[config.mk]
export PLATFORM = asap7
export DESIGN_NAME = asp_irq_ctrl
export DESIGN_NICKNAME = d
export VERILOG_FILES = /design/src/rtl/asp_irq_ctrl_pkg.sv /design/src/rtl/dc_bsp_pkg.sv /design/src/rtl/asp_irq_line_fsm.sv /design/src/rtl/asp_irq_ctrl.sv
export SDC_FILE = /design/constraint.sdc
export NUM_CORES = 1
export LEC_CHECK = 0
export ABC_AREA = 1
export ABC_CLOCK_PERIOD_IN_PS = 210
export BUFFER_PORTS_ARGS = -buffer_cell BUFx2_ASAP7_75t_R
export CORE_AREA = 1 1 14.4 14.6
export CORNER = BC
export CTS_CLUSTER_DIAMETER = 15
export DETAILED_ROUTE_END_ITERATION = 10
export DIE_AREA = 0 0 15.4 15.6
export HOLD_SLACK_MARGIN = 12.0
export PLACE_DENSITY = 0.74
export SLEW_MARGIN = 20
export SYNTH_ARGS = -nofsm -noshare
export SYNTH_HDL_FRONTEND = slang
export SYNTH_SLANG_ARGS = --single-unit
[constraint.sdc]
# times in ps, capacitances in fF
create_clock -name clk -period 210 [get_ports clk]
set_clock_uncertainty 20 [all_clocks]
set_input_delay 63 -clock clk [delete_from_list [all_inputs] [get_ports clk]]
set_output_delay 63 -clock clk [all_outputs]
set_load 2 [all_outputs]
[src/rtl/asp_irq_ctrl_pkg.sv]
// CSR map and line-FSM state type for the ASP interrupt controller.
package asp_irq_ctrl_pkg;

  // Byte offsets of the CSRs; only address bits [5:3] are decoded
  localparam logic [5:0] CSR_OFF_STATUS = 6'h00;
  localparam logic [5:0] CSR_OFF_ENABLE = 6'h08;
  localparam logic [5:0] CSR_OFF_CLEAR  = 6'h10;
  localparam logic [5:0] CSR_OFF_RAW    = 6'h18;
  localparam logic [5:0] CSR_OFF_COUNT  = 6'h20;
  localparam logic [5:0] CSR_OFF_FORCE  = 6'h28;

  typedef enum logic [1:0] {
    IRQ_IDLE     = 2'd0,
    IRQ_REQ      = 2'd1,
    IRQ_WAIT_CLR = 2'd2
  } t_irq_line_state;

endpackage : asp_irq_ctrl_pkg

[src/rtl/dc_bsp_pkg.sv]
// Board-level constants shared by the ASP blocks.
package dc_bsp_pkg;

  localparam int unsigned BSP_NUM_INTERRUPT_LINES = 4;
  localparam int unsigned BSP_AVMM_NUM_IRQ_USED   = 3;
  localparam int unsigned MMIO64_AVMM_ADDR_WIDTH  = 18;
  localparam int unsigned MMIO64_DATA_WIDTH       = 64;

  // Interrupt source bit positions on the ASP irq bus
  localparam int unsigned IRQ_DMA_0_BIT  = 0;
  localparam int unsigned IRQ_KERNEL_BIT = 1;
  localparam int unsigned IRQ_DMA_1_BIT  = 2;

endpackage : dc_bsp_pkg

[src/rtl/asp_irq_line_fsm.sv]
// Per-vector delivery FSM: one host request per software clear of pending.
module asp_irq_line_fsm
  import asp_irq_ctrl_pkg::*;
(
  input  logic clk,
  input  logic reset_n,
  input  logic i_pending,
  input  logic i_enable,
  input  logic i_ack,
  output logic o_req,
  output logic o_count_inc_c
);

  t_irq_line_state r_state;
  t_irq_line_state w_state_nxt;
  logic            r_req;

  // State register; req mirrors the REQ state so it is a clean flop output
  always_ff @(posedge clk) begin
    if (!reset_n) begin
      r_state <= IRQ_IDLE;
      r_req   <= 1'b0;
    end else begin
      r_state <= w_state_nxt;
      r_req   <= (w_state_nxt == IRQ_REQ);
    end
  end

  // Next-state: a raised request is held until the host acks it
  always_comb begin
    w_state_nxt   = r_state;
    o_count_inc_c = 1'b0;
    case (r_state)
      IRQ_IDLE: begin
        if (i_pending && i_enable) w_state_nxt = IRQ_REQ;
      end
      IRQ_REQ: begin
        if (i_ack) begin
          w_state_nxt   = IRQ_WAIT_CLR;
          o_count_inc_c = 1'b1;
        end
      end
      IRQ_WAIT_CLR: begin
        if (!i_pending) w_state_nxt = IRQ_IDLE;
      end
      default: w_state_nxt = IRQ_IDLE;
    endcase
  end

  assign o_req = r_req;

endmodule : asp_irq_line_fsm

[src/rtl/asp_irq_ctrl.sv]
// ASP interrupt controller: edge capture, CSRs on MMIO64 AVMM, per-vector req/ack.
module asp_irq_ctrl
  import dc_bsp_pkg::*;
  import asp_irq_ctrl_pkg::*;
#(
  parameter int unsigned NUM_IRQ_LINES = BSP_NUM_INTERRUPT_LINES,
  parameter int unsigned NUM_IRQ_USED  = BSP_AVMM_NUM_IRQ_USED,
  parameter int unsigned ADDR_WIDTH    = MMIO64_AVMM_ADDR_WIDTH,
  parameter int unsigned CNT_WIDTH     = 16
) (
  input  logic                           clk,
  input  logic                           reset_n,
  input  logic [NUM_IRQ_USED-1:0]        irq_in,
  input  logic [ADDR_WIDTH-1:0]          avmm_address,
  input  logic                           avmm_read,
  input  logic                           avmm_write,
  input  logic [MMIO64_DATA_WIDTH-1:0]   avmm_writedata,
  input  logic [MMIO64_DATA_WIDTH/8-1:0] avmm_byteenable,
  output logic [MMIO64_DATA_WIDTH-1:0]   avmm_readdata,
  output logic                           avmm_readdatavalid,
  output logic                           avmm_waitrequest,
  output logic [NUM_IRQ_LINES-1:0]       irq_req,
  input  logic [NUM_IRQ_LINES-1:0]       irq_ack
);

  localparam int unsigned DW       = MMIO64_DATA_WIDTH;
  localparam int unsigned BEW      = DW / 8;
  localparam int unsigned U        = NUM_IRQ_USED;
  localparam int unsigned CNT_BITS = NUM_IRQ_LINES * CNT_WIDTH;

  logic [U-1:0]             r_prev;
  logic [U-1:0]             r_pending;
  logic [U-1:0]             r_enable;
  logic                     r_waitreq;
  logic                     r_rdvalid;
  logic [DW-1:0]            r_rdata;

  logic                     w_rd_acc;
  logic                     w_wr_acc;
  logic [5:0]               w_off;
  logic [DW-1:0]            w_be_mask;
  logic [DW-1:0]            w_wbits;
  logic                     w_wr_enable;
  logic                     w_wr_clear;
  logic                     w_wr_force;
  logic                     w_wr_count;
  logic [U-1:0]             w_clr;
  logic [U-1:0]             w_force;
  logic [U-1:0]             w_rise;
  logic [DW-1:0]            w_rdata;
  logic [NUM_IRQ_LINES-1:0] w_req;
  logic [CNT_BITS-1:0]      w_count;
  logic                     w_unused;

  // Transactions are only accepted once waitrequest has dropped
  assign w_rd_acc = avmm_read  & ~r_waitreq;
  assign w_wr_acc = avmm_write & ~r_waitreq;
  assign w_off    = {avmm_address[5:3], 3'b000};

  // Expand byte enables into a bit mask
  always_comb begin
    w_be_mask = '0;
    for (int b = 0; b < BEW; b++) begin
      w_be_mask[b*8 +: 8] = {8{avmm_byteenable[b]}};
    end
  end

  assign w_wbits     = avmm_writedata & w_be_mask;
  assign w_wr_enable = w_wr_acc && (w_off == CSR_OFF_ENABLE);
  assign w_wr_clear  = w_wr_acc && (w_off == CSR_OFF_CLEAR);
  assign w_wr_force  = w_wr_acc && (w_off == CSR_OFF_FORCE);
  assign w_wr_count  = w_wr_acc && (w_off == CSR_OFF_COUNT);
  assign w_clr       = w_wr_clear ? w_wbits[U-1:0] : '0;
  assign w_force     = w_wr_force ? w_wbits[U-1:0] : '0;
  assign w_rise      = irq_in & ~r_prev;

  // Waitrequest held high through reset, released on the first cycle after
  always_ff @(posedge clk) begin
    if (!reset_n) r_waitreq <= 1'b1;
    else          r_waitreq <= 1'b0;
  end

  // Edge history, pending (set beats clear) and enable registers
  always_ff @(posedge clk) begin
    if (!reset_n) begin
      r_prev    <= '0;
      r_pending <= '0;
      r_enable  <= '0;
    end else begin
      r_prev    <= irq_in;
      r_pending <= (r_pending & ~w_clr) | w_rise | w_force;
      if (w_wr_enable) begin
        r_enable <= (r_enable & ~w_be_mask[U-1:0]) | w_wbits[U-1:0];
      end
    end
  end

  // CSR read mux on pre-write register values
  always_comb begin
    w_rdata = '0;
    case (w_off)
      CSR_OFF_STATUS: w_rdata[U-1:0] = r_pending;
      CSR_OFF_ENABLE: w_rdata[U-1:0] = r_enable;
      CSR_OFF_RAW:    w_rdata[U-1:0] = irq_in;
      CSR_OFF_COUNT:  w_rdata        = DW'(w_count);
      default:        w_rdata        = '0;
    endcase
  end

  // One-cycle read response; readdata holds between reads
  always_ff @(posedge clk) begin
    if (!reset_n) begin
      r_rdvalid <= 1'b0;
      r_rdata   <= '0;
    end else begin
      r_rdvalid <= w_rd_acc;
      if (w_rd_acc) r_rdata <= w_rdata;
    end
  end

  // Per-line delivery FSM and saturating counter; unused lines tied off
  for (genvar i = 0; i < NUM_IRQ_LINES; i++) begin : g_line
    if (i < NUM_IRQ_USED) begin : g_used
      logic                 w_inc_c;
      logic [CNT_WIDTH-1:0] r_count;

      asp_irq_line_fsm u_fsm (
        .clk           (clk),
        .reset_n       (reset_n),
        .i_pending     (r_pending[i]),
        .i_enable      (r_enable[i]),
        .i_ack         (irq_ack[i]),
        .o_req         (w_req[i]),
        .o_count_inc_c (w_inc_c)
      );

      // Delivery counter: cleared by any COUNT write, sticks at all-ones
      always_ff @(posedge clk) begin
        if (!reset_n) begin
          r_count <= '0;
        end else if (w_wr_count) begin
          r_count <= '0;
        end else if (w_inc_c && (r_count != '1)) begin
          r_count <= r_count + CNT_WIDTH'(1);
        end
      end

      assign w_count[i*CNT_WIDTH +: CNT_WIDTH] = r_count;
    end else begin : g_tied
      assign w_req[i]                          = 1'b0;
      assign w_count[i*CNT_WIDTH +: CNT_WIDTH] = '0;
    end
  end

  assign avmm_readdata      = r_rdata;
  assign avmm_readdatavalid = r_rdvalid;
  assign avmm_waitrequest   = r_waitreq;
  assign irq_req            = w_req;

  // Address bits outside the decode, data above the used lines, acks of tied lines
  assign w_unused = ^{avmm_address[ADDR_WIDTH-1:6], avmm_address[2:0],
                      w_wbits[DW-1:U], irq_ack[NUM_IRQ_LINES-1:U]};

endmodule : asp_irq_ctrl

==> results by group, run 1 <==
CTS
  • Clock transition at the registers of the reported paths: around 11 ps
  • Clock Latency Late Sink: 62 ps
  • Count of H-tree levels built during CTS: 4
  • Clk sink count: about 110
  • CTS root buf: BUFx4_ASAP7_75t_R
  • Number of CTS-inserted buffers: 17
  • TritonCTS clock tree: built
  • CTS Buffer Depth: 2

Power
  • Sequential group share of total power: between 30% and 40%
  • Proportion of power drawn by the clock network: a little over half
  • Switching Share: 21.42%
  • Overall power after layout: around 2.2 mW
  • Internal portion of total power: approximately 1.7 mW
  • Largest voltage drop on the vdd net: between 0.006 and 0.007 V
  • Power dissipated by switching net loads: approximately 0.47 mW
  • Power Density: about 21000 nW/µm²
  • Leakage Power: roughly 70 nW
  • Logic pwr share: roughly a tenth

Die
  • Number of rows in the core area: 50
  • Effective utilization at floorplan: a little under half
  • Die Span Y: approximately 16 µm
  • Die Footprint: 240.2 µm²
  • Die Width: between 15 and 20 µm
  • Ports placed on the boundary: around 170
  • Area of the core region: between 150 and 200 µm²

Global route
  • Pin count of the biggest net entering global routing: 58
  • GRT Overall Usage: 8.693%
  • Via count of the first global-routing pass: 6076
  • Wire length of the first global-routing pass: between 2000 and 3000 µm
  • Remaining Overflow, GRT: 0

Drt
  • Total number of vias: between 6000 and 7000
  • Number of DRC markers in iteration 0: ~110
  • 1st-pass router iterations: 4
  • Count of unresolved DRC violations after routing: 0
  • WL per Instance: between 1.5 and 2 µm
  • Via count normalized by instance count: around 6.4
  • Total wirelength of the detailed-routed design: roughly 1700 µm
  • ANT nets after route: 0

Critical path
  • Category of the critical setup timing path: flip-flop to output port
  • R2R Setup Slk: approximately 5.6 ps
  • Req. time, crit path: 127 ps
  • Slowest stage cell, crit path: DFFHQNx1_ASAP7_75t_R
  • CP max FO: 3
  • Largest stage delay, worst path: slightly above 40 ps
  • Category of the worst setup path capture point: output port
  • Data arrival time of the critical path: 129 ps
  • Sort of element at the start of the critical path: flip-flop
  • FF-to-FF Start: g_line[1].g_used.r_count[3]
  • Capturing point of the worst reg2reg path: g_line[1].g_used.r_count[4]
  • CP cell instances: INVx2 -> BUFx3
  • Count of cells along the worst register-to-register path: 7

Timing
  • Part of the cycle the worst path needs: 101.0%
  • Time the worst path needs with I/O delays and setup: ~210 ps
  • Max Clock Freq: 4716 MHz
  • Measured slew at the worst slew-check pin: between 70 and 80 ps
  • Total of endpoints with negative setup slack in the final report: 2
  • Setup slack after layout: -2.050 ps
  • Worst max-slew margin expressed relative to the limit: between 70% and 80%
  • Setup repair after global routing missed its margin: true
  • Final slew viol count: 0
  • Final hold violation count: 0
  • Worst hold margin: around 15 ps

Final layout
  • Design Area, Final: between 100 and 150 µm²
  • Utilization after layout: 59.15%
  • Final-stage net count: between 900 and 1000
  • Antenna diode count: 0
  • FILL cells: 943
  • Non-filler instance count after layout: 972
  • Layout-stage area growth over the synthesis result: 23.39%
  • Share of cells above drive strength 1: a little over a third

Placement
  • Input/output buffers: 69
  • Placed cell area: about 97 µm²
  • Gp weighted congestion: ~0.53
  • Placed insts: ~910
  • DP Wirelength: between 1000 and 1500 µm

Yosys
  • Async S/R FF share, synth: 0%
  • Part of the Yosys area used for sequential elements: 38.18%
  • Flip-flop cell with the highest count after synthesis: DFFHQNx1_ASAP7_75t_R
  • Netlist area before placement: approximately 86 µm²
  • Library cell occupying the most area in the post-synthesis netlist: DFFHQNx1_ASAP7_75t_R
  • Library cell with the highest instance count after synthesis: INVx1_ASAP7_75t_R
  • Average cell area after synthesis: 0.1216 µm²
  • Unique cell type count in the Yosys netlist: 30
  • Synthesized flop and latch total: 113
  • Leading post-synthesis cells by cell area: DFFHQNx1_ASAP7_75t_R (38%), NOR2x1_ASAP7_75t_R (6.9%), AOI21x1_ASAP7_75t_R (6.8%)
  • Cell types with the highest counts after synthesis: INVx1_ASAP7_75t_R (123), DFFHQNx1_ASAP7_75t_R (113), NOR2x1_ASAP7_75t_R (68)
  • Number of instances in the synthesized netlist: between 700 and 800
  • Yosys top cell area share: between 30% and 40%
  • Count of synthesis-stage warnings from yosys: 1

Run
  • Max-capacitance violation count: 0

Hold path
  • Hold wc startpoint: avmm_byteenable[0]
  • Worst Hold Class: input port to flip-flop
  • Hold-critical path depth: 4
  • Capture endpoint of the worst hold path: r_pending[2]

Outcome
  • Status: finished, violations left
  • Violated checks: negative setup slack
==> logic make-up (layout without fill, tap and decap cells) <==
| kind of cell | after synthesis | after routing | share of synthesized area, % |
|---|---|---|---|
| XOR/XNOR | 13 | 13 | 2.432 |
| AND/OR/NAND/NOR | 206 | 206 | 23.14 |
| other | 1 | 17 | 0.05068 |
| flip-flops | 113 | 113 | 38.18 |
| buffers and inverters | 178 | 324 | 11.28 |
| AO/OA/AOI/OAI | 199 | 199 | 24.92 |
==> worst max-delay path: cells and delay by family, from the launching register on <==
kind,cells,cell delay [ps]
buffers and inverters,2,26
flip-flops,1,41
==> placed cells by master (no fill, tap or decap), types with 3 or more instances in the layout <==
| master | n |
|---|---|
| NOR2x2_ASAP7_75t_R | 4 |
| AND3x1_ASAP7_75t_R | 15 |
| NOR3x1_ASAP7_75t_R | 8 |
| BUFx4f_ASAP7_75t_R | 3 |
| BUFx3_ASAP7_75t_R | 105 |
| NAND2x2_ASAP7_75t_R | 4 |
| BUFx12_ASAP7_75t_R | 7 |
| BUFx10_ASAP7_75t_R | 16 |
| AO21x1_ASAP7_75t_R | 63 |
| INVx2_ASAP7_75t_R | 6 |
| AOI21x1_ASAP7_75t_R | 50 |
| AOI22x1_ASAP7_75t_R | 3 |
| TIELOx1_ASAP7_75t_R | 17 |
| BUFx6f_ASAP7_75t_R | 11 |
| DFFHQNx1_ASAP7_75t_R | 112 |
| BUFx2_ASAP7_75t_R | 52 |
| OA21x2_ASAP7_75t_R | 12 |
| OA211x2_ASAP7_75t_R | 45 |
| AND4x1_ASAP7_75t_R | 9 |
| NAND3x1_ASAP7_75t_R | 11 |
| XOR2x2_ASAP7_75t_R | 12 |
| NOR2x1_ASAP7_75t_R | 67 |
| NAND2x1_ASAP7_75t_R | 59 |
| AND2x2_ASAP7_75t_R | 27 |
| OAI21x1_ASAP7_75t_R | 22 |
| INVx1_ASAP7_75t_R | 118 |
==> flip-flops by register name (all words and copies together) (netlist names) <==
signal / flops
g_line.g_used.u_fsm.o_req: 3
avmm_readdata: 48
g_line.g_used.r_count: 48
r_pending: 3
g_line.g_used.u_fsm.r_state: 3
r_prev: 3
r_enable: 3
avmm_readdatavalid: 1
avmm_waitrequest: 1
==> layout make-up <==
type	instances	area (µm²)	share of cell area, %
clock inverter	3	0.2479	0.2327
tie	17	0.7436	0.6982
tap	100	2.916	2.738
sequential	113	32.97	30.95
multi-input combinational	418	43.64	40.97
inverter	125	5.628	5.284
timing repair buffer	167	14.51	13.62
clock buffer	29	5.861	5.503
==> worst max path at each step <==
stage	from	to	slack [ps]	cells past startpoint
6_report	g_line[2].g_used.u_fsm.o_req	irq_req[2]	-2	2
3_3_place_gp	avmm_address[4]	g_line[1].g_used.r_count[1]	-12	7
5_1_grt	g_line[2].g_used.u_fsm.o_req	irq_req[2]	-7	2
4_1_cts	g_line[2].g_used.u_fsm.o_req	irq_req[2]	-3	2
2_1_floorplan	g_line[0].g_used.r_count[3]	g_line[0].g_used.r_count[1]	-4	8
3_5_place_dp	avmm_address[4]	g_line[1].g_used.r_count[0]	-12	7
==> per-layer routing <==
metal	wire length (µm)	vias to the layer above	part of all wire (%)	track usage, %
M1	-	2549	-	-
M2	666	3312	40	19.14
M3	822	283	49	17.63
M4	125	62	7.5	3.043
M5	53	0	3.2	2.493
M6	0	0	0	0
M7	0	-	0	0
==> power by group through the flow <==
stage               combinational [mW]  sequential [mW]  clock (mW)
floorplan                        0.137            0.872           0
detailed placement               0.188            0.873           0
CTS                              0.197            0.850        1.15
finish                           0.204            0.849        1.14
global route                     0.214            0.850        1.18
global placement                 0.186            0.873           0
==> metrics by stage <==
step	TNS [ps]	setup WS (ps)
2_1_floorplan	-4.969	-3.991
3_3_place_gp	-358.8	-11.50
3_5_place_dp	-355.1	-11.89
4_1_cts	-6.112	-3.366
5_1_grt	-35.61	-7.362
6_report	-2.411	-2.050
==> timing repair <==
action                     4_1_cts  5_1_grt
hold buffers                    18        0
hold endpoints to repair        16        0
resized for setup                6       34
setup buffers                    2        9
setup endpoints to repair        4       38
Note: power is estimated with default switching activity, not from simulation.
==> run 2, diff against run 1 <==
==> constraint.sdc (replaced) <==
# times in ps, capacitances in fF
create_clock -name clk -period 210 [get_ports clk]
set_clock_uncertainty 20 [all_clocks]
set_input_delay 21 -clock clk [delete_from_list [all_inputs] [get_ports clk]]
set_output_delay 21 -clock clk [all_outputs]
set_load 2 [all_outputs]
==> results by group, run 2 (same netlist as run 1, synthesis figures left out) <==
Power
  • Proportion of power drawn by the clock network: 49.9%
  • Internal portion of total power: between 1.5 and 2 mW
  • Sequential group share of total power: between 40 and 50%
  • Largest voltage drop on the vdd net: around 0.0067 V
  • Power Density: between 15000 and 20000 nW/µm²
  • Leakage Power: a little under 70 nW
  • Logic pwr share: under 10%
  • Power dissipated by switching net loads: about 0.47 mW
  • Switching Share: 22.31%
  • Overall power after layout: roughly 2.1 mW

Final layout
  • Utilization after layout: about three fifths
  • Commonest cells after routing, fill and taps aside: BUFx2_ASAP7_75t_R (156), INVx1_ASAP7_75t_R (120), DFFHQNx1_ASAP7_75t_R (112)
  • Design Area, Final: around 110 µm²
  • Final-stage net count: approximately 1000
  • Commonest non-fill, non-tap cell in the layout: BUFx2_ASAP7_75t_R
  • Share of cells above drive strength 1: between 30 and 40%
  • Antenna diode count: 0
  • Layout-stage area growth over the synthesis result: 25.30%

Timing
  • Setup slack after layout: roughly 6.4 ps
  • Measured slew at the worst slew-check pin: approximately 71 ps
  • Final slew viol count: 0
  • Setup repair after global routing missed its margin: true
  • Final sum of negative setup slack: 0 ps
  • Part of the cycle the worst path needs: 96.93%
  • Worst max-slew margin expressed relative to the limit: between 70 and 80%
  • Time the worst path needs with I/O delays and setup: slightly above 200 ps
  • Max Clock Freq: 4913 MHz
  • Final hold violation count: 0
  • Total of endpoints with negative setup slack in the final report: 0

Critical path
  • Category of the worst setup path capture point: flip-flop
  • Largest stage delay, worst path: between 40 and 50 ps
  • Slowest stage cell, crit path: DFFHQNx1_ASAP7_75t_R
  • FF-to-FF Start: g_line[1].g_used.r_count[4]
  • Category of the critical setup timing path: flip-flop to flip-flop
  • Data arrival time of the critical path: approximately 240 ps
  • Largest delay share family, worst path: simple AND/OR/NAND/NOR gates
  • Number of buffers and inverters on the critical path: 1
  • Most used cell, CP: NOR2x1_ASAP7_75t_R
  • Count of cells along the worst register-to-register path: 8
  • CP cell instances: NOR2x1 -> NAND3x1 -> NOR2x1 -> AOI21x1 -> BUFx6f -> NAND2x1 -> AND2x2 -> NOR2x1
  • Req. time, crit path: roughly 240 ps
  • CP max FO: 11
  • Capturing point of the worst reg2reg path: g_line[1].g_used.r_count[8]
  • R2R Setup Slk: around 6.4 ps
  • Sort of element at the start of the critical path: flip-flop

Hold path
  • Worst Hold Class: input port to flip-flop
  • Hold-critical path depth: 8
  • Hold wc startpoint: avmm_writedata[1]
  • Capture endpoint of the worst hold path: r_enable[1]

Drt
  • Total number of vias: around 6400
  • M2 routed wirelength after detailed routing: 657 µm
  • WL per Instance: about 1.7 µm
  • ANT nets after route: 0
  • Count of unresolved DRC violations after routing: 0
  • 1st-pass router iterations: 4
  • Number of DRC markers in iteration 0: 130
  • Via count normalized by instance count: 6.278
  • Total wirelength of the detailed-routed design: 1684 µm
  • M4 Routed Length: about 140 µm
  • M3 wire length: about 840 µm

CTS
  • Number of CTS-inserted buffers: 17
  • Clock transition at the registers of the reported paths: approximately 11 ps
  • CTS root buf: BUFx4_ASAP7_75t_R
  • Clock Latency Late Sink: 62 ps
  • CTS Buffer Depth: 2
  • TritonCTS clock tree: built
  • Clk sink count: 113
  • Count of H-tree levels built during CTS: 4

Global route
  • Wire length of the first global-routing pass: 2838 µm
  • Remaining Overflow, GRT: 0
  • Via count of the first global-routing pass: 6306
  • GRT Overall Usage: 8.874%
  • Pin count of the biggest net entering global routing: 58

Placement
  • Post-Place Worst Slack: between 1.5 and 2 ps
  • Gp weighted congestion: 0.5389
  • DP Wirelength: 1204 µm
  • Input/output buffers: 69
  • Placed cell area: between 90 and 100 µm²

Outcome
  • Status: finished clean

Die
  • Die Span Y: around 16 µm
  • Effective utilization at floorplan: 47.94%
  • Die Footprint: approximately 240 µm²
  • Die Width: about 15 µm
  • Number of rows in the core area: 50
  • Ports placed on the boundary: between 150 and 200
  • Area of the core region: ~180 µm²

Run
  • Max-capacitance violation count: 0
[run 2: changes by cell type in the layout (fill, tap and decap cells not counted), moves of 2 or more]
cell / before / now
BUFx2_ASAP7_75t_R: 52 / 156
BUFx3_ASAP7_75t_R: 105 / 50
BUFx6f_ASAP7_75t_R: 11 / 6
BUFx12_ASAP7_75t_R: 7 / 4
INVx1_ASAP7_75t_R: 118 / 120
INVx2_ASAP7_75t_R: 6 / 4
INVx3_ASAP7_75t_R: 2 / 4
[run 2: worst max path at each step]
stage                                start                           to  depth (start not counted)
2_1_floorplan  g_line[0].g_used.r_count[3]  g_line[0].g_used.r_count[1]                          8
3_3_place_gp   g_line[1].g_used.r_count[6]  g_line[1].g_used.r_count[0]                          7
3_5_place_dp   g_line[1].g_used.r_count[6]  g_line[1].g_used.r_count[0]                          7
4_1_cts        g_line[1].g_used.r_count[4]  g_line[1].g_used.r_count[0]                          7
5_1_grt        g_line[1].g_used.r_count[4]  g_line[1].g_used.r_count[8]                          8
6_report       g_line[1].g_used.r_count[4]  g_line[1].g_used.r_count[8]                          8
[run 2: worst reg2reg max path, stage by stage, from the launching register on]
cell and delay (ps):
DFFHQNx1_ASAP7_75t_R 41, NOR2x1_ASAP7_75t_R 16, NAND3x1_ASAP7_75t_R 17, NOR2x1_ASAP7_75t_R 17, AOI21x1_ASAP7_75t_R 26, BUFx6f_ASAP7_75t_R 24, NAND2x1_ASAP7_75t_R 9, AND2x2_ASAP7_75t_R 17
NOR2x1_ASAP7_75t_R 7
[run 2: power groups by stage]
stage               registers (mW)  clock network [mW]  logic [mW]
floorplan                    0.872                   0       0.136
global placement             0.873                   0       0.175
detailed placement           0.873                   0       0.177
CTS                          0.850                1.06       0.208
global route                 0.850                1.09       0.220
finish                       0.850                1.05       0.209
[run 2: final cells by class]
type | count | area, µm²
Fill cell | 885 | 71.91
Multi-Input combinational cell | 418 | 43.71
Sequential cell | 113 | 32.97
Timing Repair Buffer | 211 | 16.59
Inverter | 125 | 5.599
Clock buffer | 27 | 5.234
Tap cell | 100 | 2.916
Tie cell | 17 | 0.7436
Clock inverter | 5 | 0.3937
[run 2: routing by layer]
metal  global-route usage, %  part of all wire [%]  vias to the layer above
M1                         -                     -                     2636
M2                     19.16                    39                     3367
M3                     18.50                    50                      314
M4                     2.834                   8.3                       61
M5                     2.595                   2.9                        0
M6                         0                     0                        0
M7                         0                     0                        -
[run 2: metrics by stage]
stage,hold WS [ps],instances
2_1_floorplan,0.7992,726
3_3_place_gp,14.51,898
3_5_place_dp,14.83,898
4_1_cts,12.03,1015
5_1_grt,13.62,1016
6_report,14.38,1016
[run 2: repair_timing]
action,CTS,global route
setup buffers,0,1
hold buffers,85,0
hold endpoints to repair,103,0
setup endpoints to repair,0,6
gates resized for setup,0,5
